$ cat config.mk
export PLATFORM = ihp-sg13g2
export DESIGN_NAME = muldiv_sequencer
export DESIGN_NICKNAME = d
export VERILOG_FILES = /design/src/rtl/muldiv_sequencer.sv
export SDC_FILE = /design/constraint.sdc
export NUM_CORES = 1
export LEC_CHECK = 0
export ABC_AREA = 1
export BUFFER_PORTS_ARGS = -buffer_cell sg13g2_buf_4
export CORE_MARGIN = 22
export CORE_UTILIZATION = 55
export CTS_CLUSTER_DIAMETER = 60
export DETAILED_ROUTE_END_ITERATION = 16
export PLACE_DENSITY = 0.76
export SYNTH_ARGS = -nofsm -noshare
export SYNTH_HDL_FRONTEND = slang
export SYNTH_SLANG_ARGS = --single-unit
$ cat constraint.sdc
create_clock -name clk -period 3.5 [get_ports clk]
set_input_delay 0.7 -clock clk [delete_from_list [all_inputs] [get_ports clk]]
set_output_delay 0.7 -clock clk [all_outputs]
set_load 0.05 [all_outputs]
$ cat src/rtl/muldiv_sequencer.sv
// rtl/muldiv_sequencer.sv - iterative MULTU/DIVU sequencer for HI/LO; MULDIV_FAST_MULT_EN selects a single-cycle multiply
module muldiv_sequencer #(
    parameter int WIDTH = 32
) (
    input  logic             clk,
    input  logic             rst,
    input  logic             start,
    input  logic             op,
    input  logic [WIDTH-1:0] a,
    input  logic [WIDTH-1:0] b,
    input  logic             read_req,
    output logic             busy,
    output logic             done,
    output logic             stall,
    output logic [WIDTH-1:0] hi,
    output logic [WIDTH-1:0] lo
);

    localparam int CW = (WIDTH > 2) ? $clog2(WIDTH) : 1;
    localparam logic [0:0] S_IDLE = 1'b0;
    localparam logic [0:0] S_RUN  = 1'b1;

    logic [0:0]         state;
    logic [CW-1:0]      count;
    logic               op_r;
    logic [WIDTH-1:0]   opnd;
    logic [2*WIDTH-1:0] acc;
    logic [2*WIDTH-1:0] step_acc;
    logic [2*WIDTH-1:0] result;
    logic [WIDTH:0]     mul_sum;
    logic [WIDTH:0]     rem_sh;
    logic [WIDTH+1:0]   div_diff;
    logic               last;

    // acc holds {hi_part, multiplier} for MULTU and {remainder, quotient} for DIVU
    always_comb begin
        mul_sum  = {1'b0, acc[2*WIDTH-1:WIDTH]} + {1'b0, (acc[0] ? opnd : {WIDTH{1'b0}})};
        rem_sh   = {acc[2*WIDTH-1:WIDTH], acc[WIDTH-1]};
        div_diff = {1'b0, rem_sh} - {2'b00, opnd};
        step_acc = {mul_sum, acc[WIDTH-1:1]};
        if (op_r) begin
            if (div_diff[WIDTH+1])
                step_acc = {rem_sh[WIDTH-1:0], acc[WIDTH-2:0], 1'b0};
            else
                step_acc = {div_diff[WIDTH-1:0], acc[WIDTH-2:0], 1'b1};
        end
`ifdef MULDIV_FAST_MULT_EN
        // the product was already captured into acc on the accept edge
        last   = op_r ? (count == CW'(WIDTH - 1)) : 1'b1;
        result = op_r ? step_acc : acc;
`else
        last   = (count == CW'(WIDTH - 1));
        result = step_acc;
`endif
    end

    always_ff @(posedge clk) begin
        if (rst) begin
            state <= S_IDLE;
            count <= '0;
            op_r  <= 1'b0;
            opnd  <= '0;
            acc   <= '0;
            hi    <= '0;
            lo    <= '0;
            done  <= 1'b0;
        end else begin
            done <= 1'b0;
            if (state == S_IDLE) begin
                if (start) begin
                    op_r  <= op;
                    opnd  <= op ? b : a;
                    acc   <= op ? {{WIDTH{1'b0}}, a} : {{WIDTH{1'b0}}, b};
`ifdef MULDIV_FAST_MULT_EN
                    if (!op)
                        acc <= {{WIDTH{1'b0}}, a} * {{WIDTH{1'b0}}, b};
`endif
                    count <= '0;
                    state <= S_RUN;
                end
            end else begin
                acc   <= step_acc;
                count <= count + 1'b1;
                if (last) begin
                    hi    <= result[2*WIDTH-1:WIDTH];
                    lo    <= result[WIDTH-1:0];
                    done  <= 1'b1;
                    state <= S_IDLE;
                end
            end
        end
    end

    assign busy  = (state == S_RUN);
    assign stall = busy & (start | read_req);

endmodule
# After elaboration in Yosys (flattened, before gate mapping)
# Cells that the tools add are included.
[totals]
ramBits = 0
mem_bits_ro = 0
latchBits = 0
input_bits = 69
memories = 0
output_inout_bits = 67
register_bits = 168
elab_cells = 32
[classes]
multipliers = 0
add_sub_neg = 3
n_eq_ne = 1
n_mux = 13
order_cmp = 0
div_mod_pow = 0
bitwise_logic = 3
n_reduce_logical = 4
shift = 0
[op_table]
columns = ["op", "count"]
rows = [
  ["$mux W64", 4],
  ["$mux W32", 3],
  ["$sub A33 B32 Y34", 1],
  ["$add A32 B32 Y33", 1],
  ["$mux W5", 2],
  ["$add A5 B1 Y5 const B", 1],
  ["$eq A5 B5 Y1 const B", 1],
  ["$mux W1", 4],
  ["$reduce_and A2 Y1", 2],
  ["$reduce_bool A2 Y1", 1],
  ["$reduce_or A2 Y1", 1],
  ["$and A1 B1 Y1", 1],
  ["$not A1 Y1", 1],
  ["$or A1 B1 Y1", 1],
]

# Logic depth before layout (Yosys ltp)
# Gate-level depths: netlist (run 1).
[logic_depth]
depth_word = 4
mapped_depth = 41
depth_no_buf = 41

# Least setup slack after synthesis (run 1)
# No wires, ideal clock.
[synth_path]
kind = "reg-to-reg"
start = "register opnd[0]"
end = "register acc[41]"
path_buffers = 1
arrival_time_ns = 2.556
path_stages_with_launch = 41
period_less_slack_ns = 2.683
setup_time_ns = 0.127
setup_slack_ns = 0.817
t_required_ns = 3.373
cell_sequence = "dfrbpq_1 inv_8 nor2_2 o21ai_1 nand2_2 nand2_2 nand2_2 nand2_2 nand3_1 nand2_1 nand3_1 nand2_1 nand3_1 nand2_1 nand3_1 nand2_1 nand3_1 nand2_2 [5 not listed] nand2_2 nand2_2 nand2_2 nand2_2 nand2_2 nand2_2 nand2_2 nand2_2 nand2_2 nand2_2 nand2_2 nand2_2 a21oi_2 buf_8 nand3_1 nand3_1 nand2_1 a21oi_2"
[synth_via]
elab_chain_len = 4
elab_cells_between_ends = 6
cone_classes = "add/sub (2); mux (4)"
[synth_rtl]
columns = ["item", "line_no", "source"]
rows = [
  ["start, declared", "26", "logic [WIDTH-1:0] opnd;"],
  ["start signal, assigned", "72", "opnd <= op ? b : a;"],
  ["$sub A33 B32 Y34 or $mux W32 (tied branches)", "39, 37", ""],
  ["$mux W64 or $add A32 B32 Y33 (tied branches)", "42, 37", ""],
  ["$mux W64 *", "41", "if (op_r) begin"],
  ["$mux W64 *", "69", "if (state == S_IDLE) begin"],
  ["end signal, assigned", "73", "acc <= op ? {{WIDTH{1'b0}}, a} : {{WIDTH{1'b0}}, b};"],
  ["end signal, assigned", "82", "acc <= step_acc;"],
  ["end, declared", "27", "logic [2*WIDTH-1:0] acc;"],
]
# Mark *: on every way between the ends. The rest lies on a longest branch, timed or not.
# A chain may end at the register's enable or synchronous reset.

# Worst setup path after layout (run 1)
[layout_path]
start = "register opnd[0]"
end = "register acc[37]"
# The elaborated chain is that of the path after synthesis.

==> results by group, run 1 <==
Floorplanning
  • Num rows: 51
  • Ports: around 140
  • Initial Util: a little under three fifths
  • Chip Height: 239 um
  • CORE AREA: 0.0376 mm2
  • Die width: 239 um
  • Die area: 0.0573 mm2
  • Tapcells: 0

Timing
  • Hold Vio Cnt, Final: 0
  • Relative slew slack: 86.3%
  • Fmax: 297 MHz
  • Final period utilization: 96.3%
  • # setup viols final: 0
  • Worst Tran Pin Value: 343 ps
  • Post-Route Setup TNS: 0 ps
  • Tmin final: between 3000 and 4000 ps
  • Final WS setup: 130 ps
  • Slew Viols, Final: 0
  • Max-fanout violation count: 1
  • Setup Skew: 6.72 ps

Pwr
  • Pleak: 884 nW
  • Worst vdd ir: 11900 uV
  • Pwr dens: ~210 mW/mm2

Cells and area
  • Area grow syn2layout: 23.3%
  • Area of the multi-input gates: 0.0105 mm2
  • Design Area, Final: between 0.02 and 0.03 mm2
  • Layout Nets: 2143
  • Most frequent cells in the layout: 313 x nand2_1, 206 x inv_1, 204 x o21ai_1
  • Register area: approximately 0.0082 mm2
  • Number of fillers in the final layout: 1923
  • Most common cell after layout, fill and taps aside: nand2_1
  • Ant diodes: 0
  • Final core utilization: 68.9%
  • Share of layout cells above drive strength 1: 14.9%

Drt
  • Drt wl/cell: 23.6 um
  • Uppermost routed layer: Metal4
  • Vias: 11.9k
  • Metal2 WL: 24900 um
  • DRC: 0
  • Metal4 routed WL: 3490 um
  • Post-route ant nets: 0
  • Metal3 WL: 20800 um
  • Routed vias/inst: 5.74
  • Final wirelength: 49100 um
  • Pre-antenna DRT Iters: 5
  • Iteration-0 DRC Markers: 836

Placed design
  • Gpl congestion: 0.562
  • Dpl hpwl: 39400 um
  • Cell area after placement: 0.0239 mm2
  • Pre-CTS setup slack: roughly 220 ps
  • Port Buffer Count: 135

Setup path
  • WP data arrival: ~3600 ps
  • Critical path class: flip-flop to flip-flop
  • Element type at the critical path end: flip-flop
  • Setup crit start kind: flip-flop
  • Delay-heaviest family, CP: buffers and inverters
  • Slowest-stage cell, CP: dfrbpq_2
  • Slowest stage delay, CP: 210 ps
  • Most frequent CP cell: buf_1
  • Worst Path Max Fanout: 4
  • Buf/Inv on CP: 33
  • Worst Path Required: 3740 ps

Clocking
  • Worst-skew pair later-pin latency: between 300 and 400 ps
  • CTS sink count: 168
  • Hold_buf cts: 0
  • Reg clk slew, reported paths: 30 ps
  • Inserted Clock Buffers: 49
  • Root Driver: buf_8
  • Clock Path Buffers: 3
  • H-tree depth: 5
  • TritonCTS clock tree: done

Run status
  • Run status: finished, violations left
  • Failing checks: max-fanout violations

Synthesis
  • Post-Synthesis Cells: 1648
  • Synthesis-stage register bit count: roughly 170
  • Seq/Total Area, Yosys: 39.2%
  • Synth Area per Inst: 12.7 um2
  • Mapped Area: 0.0210 mm2
  • Yosys cell types: 37
  • Yosys warning total: 1

Global routing
  • Congestion Overflow GR: 0
  • Initial antenna violation count: 0
  • Number of global-route vias before repair: 11.1k
  • Largest net degree at the start of global routing: 17
  • First-pass GRT wire length: about 74000 um
  • Global Route Usage Sum: 11.0%

Hold path
  • Worst hold path type: flip-flop to flip-flop

Job
  • Max Cap Violations: 0
logic make-up (layout without fill, tap and decap cells):
kind of cell	count (synthesis)	in the layout	share of synthesized area, %
AND/OR/NAND/NOR	743	743	29.1
buffers and inverters	300	565	10.8
other	1	168	0.0346
XOR/XNOR	26	26	1.80
flip-flops	168	168	39.2
AO/OA/AOI/OAI	410	410	19.0
worst min-delay path, stage by stage (launching register included):
cell and delay [ps]:
dfrbpq_1 170, nand2_1 40, o21ai_1 40
registers in the layout, indices dropped and copies added (netlist names):
register	flops
acc	64
busy	1
count	5
done	1
hi	32
lo	32
op_r	1
opnd	32
synth_stat cells, drive strengths merged:
| cell | instances | area share, % |
|---|---|---|
| a221oi | 26 | 1.8 |
| a21o | 8 | 0.48 |
| or2 | 6 | 0.29 |
| dlygate4sd1 | 1 | 0.069 |
| inv | 212 | 5.7 |
| buf | 86 | 5.0 |
| dfrbpq | 168 | 39 |
| a22oi | 3 | 0.16 |
| dlygate4sd2 | 1 | 0.069 |
| nand3b | 14 | 0.85 |
| nand3 | 86 | 3.7 |
| a21oi | 169 | 7.7 |
| xnor2 | 17 | 1.2 |
| tiehi | 1 | 0.035 |
| nor2b | 34 | 1.5 |
| nor2 | 145 | 5.1 |
| nor3 | 31 | 1.4 |
| o21ai | 204 | 8.8 |
| xor2 | 9 | 0.62 |
| nand2 | 383 | 14 |
| and2 | 8 | 0.35 |
| and3 | 1 | 0.061 |
| nand4 | 1 | 0.052 |
| nand2b | 34 | 1.5 |
power breakdown:
part           internal (W)  switching, W  total [W]
Sequential          0.00268     0.0000331    0.00271
Combinational      0.000245      0.000411   0.000657
Clock               0.00136      0.000650    0.00201
Total               0.00429       0.00109    0.00538
final timing paths:
path / startpoint / end / slack (ps) / cells after the start
setup / recovery: opnd[0] / acc[37] / 130 / 44
hold / removal: hi[16] / hi[16] / 290 / 2
setup reg to reg: opnd[0] / acc[37] / 130 / 44
hold reg to reg: hi[16] / hi[16] / 290 / 2
metrics by stage:
| stage | hold WS [ps] | instances | total power (W) |
|---|---|---|---|
| 6_report | 287 | 2080 | 0.00538 |
| 5_1_grt | 300 | 2080 | 0.00557 |
| 4_1_cts | 292 | 2031 | 0.00533 |
| 3_5_place_dp | 284 | 1974 | 0.00332 |
| 3_3_place_gp | 280 | 1974 | 0.00331 |
| 2_1_floorplan | 277 | 1815 | 0.00316 |
layer usage:
metal   vias up  global-route usage [%]
Metal1     6146                       -
Metal2     5297                    28.4
Metal3      491                    16.8
Metal4        0                   0.251
Metal5        -                       0
final cells by class:
cell class	instances	share of cell area (%)
inverter	212	4.63
timing repair buffer	296	12.3
clock buffer	49	5.81
clock inverter	8	0.168
sequential	168	31.8
multi-input combinational	1179	40.5
tie	168	4.71
what timing repair did:
item / in CTS / in global routing
setup buffers: 0 / 50
gates resized for setup: 0 / 14
hold endpoints to repair: 0 / 0
setup endpoints to repair: 0 / 62
Note: power is estimated with default switching activity, not from simulation.
==> run 2, diff against run 1 <==
--- a/config.mk
+++ b/config.mk
@@ -7,11 +7,13 @@
 export LEC_CHECK = 0
 export ABC_AREA = 1
 export BUFFER_PORTS_ARGS = -buffer_cell sg13g2_buf_4
+export CAP_MARGIN = 20
 export CORE_MARGIN = 22
 export CORE_UTILIZATION = 55
 export CTS_CLUSTER_DIAMETER = 60
 export DETAILED_ROUTE_END_ITERATION = 16
 export PLACE_DENSITY = 0.76
+export RECOVER_POWER = 100
 export SYNTH_ARGS = -nofsm -noshare
 export SYNTH_HDL_FRONTEND = slang
 export SYNTH_SLANG_ARGS = --single-unit
==> run 2 against run 1 <==
Net effect: die area did not move; the flow still finishes with violations (max-fanout violations); critical endpoint unchanged; register-to-register slack hardly changed; sequential cell count unchanged; critical path depth did not move; largest cell class unchanged; clock-buffer cell count stayed put; sequential share of layout area rose by 0.63 points; combinational power is essentially flat.
==> results by group, run 2 (synthesis results as in run 1) <==
Run status
  • Run status: finished, violations left
  • Failing checks: max-fanout violations

Setup path
  • Element type at the critical path end: flip-flop
  • Worst Path Required: approximately 3700 ps
  • Setup crit start kind: flip-flop
  • Most frequent CP cell: buf_1
  • Slowest-stage cell, CP: dfrbpq_2
  • Critical path class: flip-flop to flip-flop
  • WP data arrival: 3620 ps
  • Worst Path Max Fanout: 4
  • Slowest stage delay, CP: 210 ps

Clocking
  • Worst-skew pair later-pin latency: ~370 ps
  • CTS sink count: 168
  • TritonCTS clock tree: done
  • Inserted Clock Buffers: 49
  • Root Driver: buf_8
  • Hold_buf cts: 0
  • Reg clk slew, reported paths: roughly 30 ps
  • H-tree depth: 5
  • Clock Path Buffers: 3

Pwr
  • Internal power: roughly 0.0043 W
  • Pleak: approximately 900 nW
  • Pwr dens: around 210 mW/mm2
  • Reported net switching power: 0.00109 W
  • Clock power share: 37.4%
  • Combinational fraction of design power: 12.2%
  • Worst vdd ir: 11900 uV
  • Seq pwr share: about 50%
  • Sw Share: 20.3%

Global routing
  • Initial antenna violation count: 0
  • First-pass GRT wire length: roughly 74000 um
  • Global Route Usage Sum: around 11%
  • Congestion Overflow GR: 0
  • Largest net degree at the start of global routing: 17
  • Number of global-route vias before repair: between 10k and 15k

Timing
  • Final period utilization: a little over nine tenths
  • Relative slew slack: 86.7%
  • Setup Skew: 7.44 ps
  • Max-fanout violation count: 1
  • Slew Viols, Final: 0
  • Tmin final: 3380 ps
  • Hold Vio Cnt, Final: 0
  • # setup viols final: 0
  • Fmax: 296 MHz
  • Worst Tran Pin Value: 334 ps

Floorplanning
  • Ports: 136
  • Chip Height: 239 um
  • Tapcells: 0
  • Num rows: 51
  • Initial Util: 55.9%
  • Die width: 239 um
  • CORE AREA: between 0.03 and 0.04 mm2
  • Die area: 0.0573 mm2

Cells and area
  • Area grow syn2layout: 20.9%
  • Ant diodes: 0
  • Top reg by flops: acc
  • Final core utilization: 67.5%
  • Most frequent cells in the layout: 313 x nand2_1, 219 x buf_1, 208 x inv_1
  • Most common cell after layout, fill and taps aside: nand2_1
  • Number of fillers in the final layout: 1970
  • Share of layout cells above drive strength 1: 11.4%
  • Layout Nets: 2143
  • Max reg flops: 64
  • Fin cells: 2080

Drt
  • DRC: 0
  • Post-route ant nets: 0
  • Iteration-0 DRC Markers: 734
  • Uppermost routed layer: Metal5
  • Vias: 11.9k
  • Metal3 WL: 20800 um
  • Routed vias/inst: approximately 5.7
  • Final wirelength: roughly 50000 um
  • Drt wl/cell: 23.6 um
  • Metal4 routed WL: between 3000 and 4000 um
  • Metal2 WL: 24800 um
  • Pre-antenna DRT Iters: 5

Hold path
  • Worst hold path type: flip-flop to flip-flop

Job
  • Max Cap Violations: 0

Placed design
  • Placed cell count: 1974
  • Dpl hpwl: 39400 um
  • Port Buffer Count: 135
  • Gpl congestion: 0.562
==> run 2: power groups by stage <==
stage	logic, W	clock network (W)	registers (W)
floorplan	0.000433	0	0.00272
global placement	0.000574	0	0.00273
detailed placement	0.000583	0	0.00273
CTS	0.000588	0.00203	0.00271
global route	0.000726	0.00212	0.00272
finish	0.000654	0.00201	0.00271
==> run 2: cell type report <==
type | count | area, um2 | share of cell area (%)
Multi-Input combinational cell | 1179 | 10500 | 41.3
Timing Repair Buffer | 296 | 2690 | 10.6
Tie cell | 168 | 1220 | 4.81
Sequential cell | 168 | 8240 | 32.5
Clock inverter | 8 | 43.5 | 0.172
Clock buffer | 49 | 1500 | 5.93
Inverter | 212 | 1190 | 4.71
==> run 2: what timing repair did <==
item,in CTS,in global routing
resized for setup,0,14
setup endpoints to repair,0,62
setup buffers,0,50
==> run 2: stage by stage <==
stage / total power (W) / setup TNS [ps] / area (um2) / hold WS [ps] / setup slack (ps)
after floorplan: 0.00316 / 0 / 22200 / 277 / 817
final: 0.00538 / 0 / 25400 / 282 / 125
after detailed placement: 0.00332 / 0 / 23900 / 284 / 220
after global routing: 0.00557 / -474 / 25400 / 297 / -140
after CTS: 0.00533 / 0 / 25500 / 292 / 191
after global placement: 0.00331 / 0 / 23900 / 280 / 309
==> run 2: per-layer routing <==
layer | global-route usage (%) | up-vias
Metal1 | - | 6147
Metal2 | 28.4 | 5277
Metal3 | 16.8 | 485
Metal4 | 0.251 | 4
Metal5 | 0 | -
==> run 2: worst paths after layout <==
check             startpoint      end  slack [ps]  depth (start not counted)
hold reg to reg       hi[16]   hi[16]         280                          2
setup / recovery     opnd[0]  acc[37]         120                         44
setup reg to reg     opnd[0]  acc[37]         120                         44
hold / removal        hi[16]   hi[16]         280                          2
==> run 2: worst max-delay path: cells and delay by family, from the launching register on <==
kind,cells,cell delay [ps]
compound gates,2,210
buf+inv,33,2160
flops,1,210
simple gates,9,640
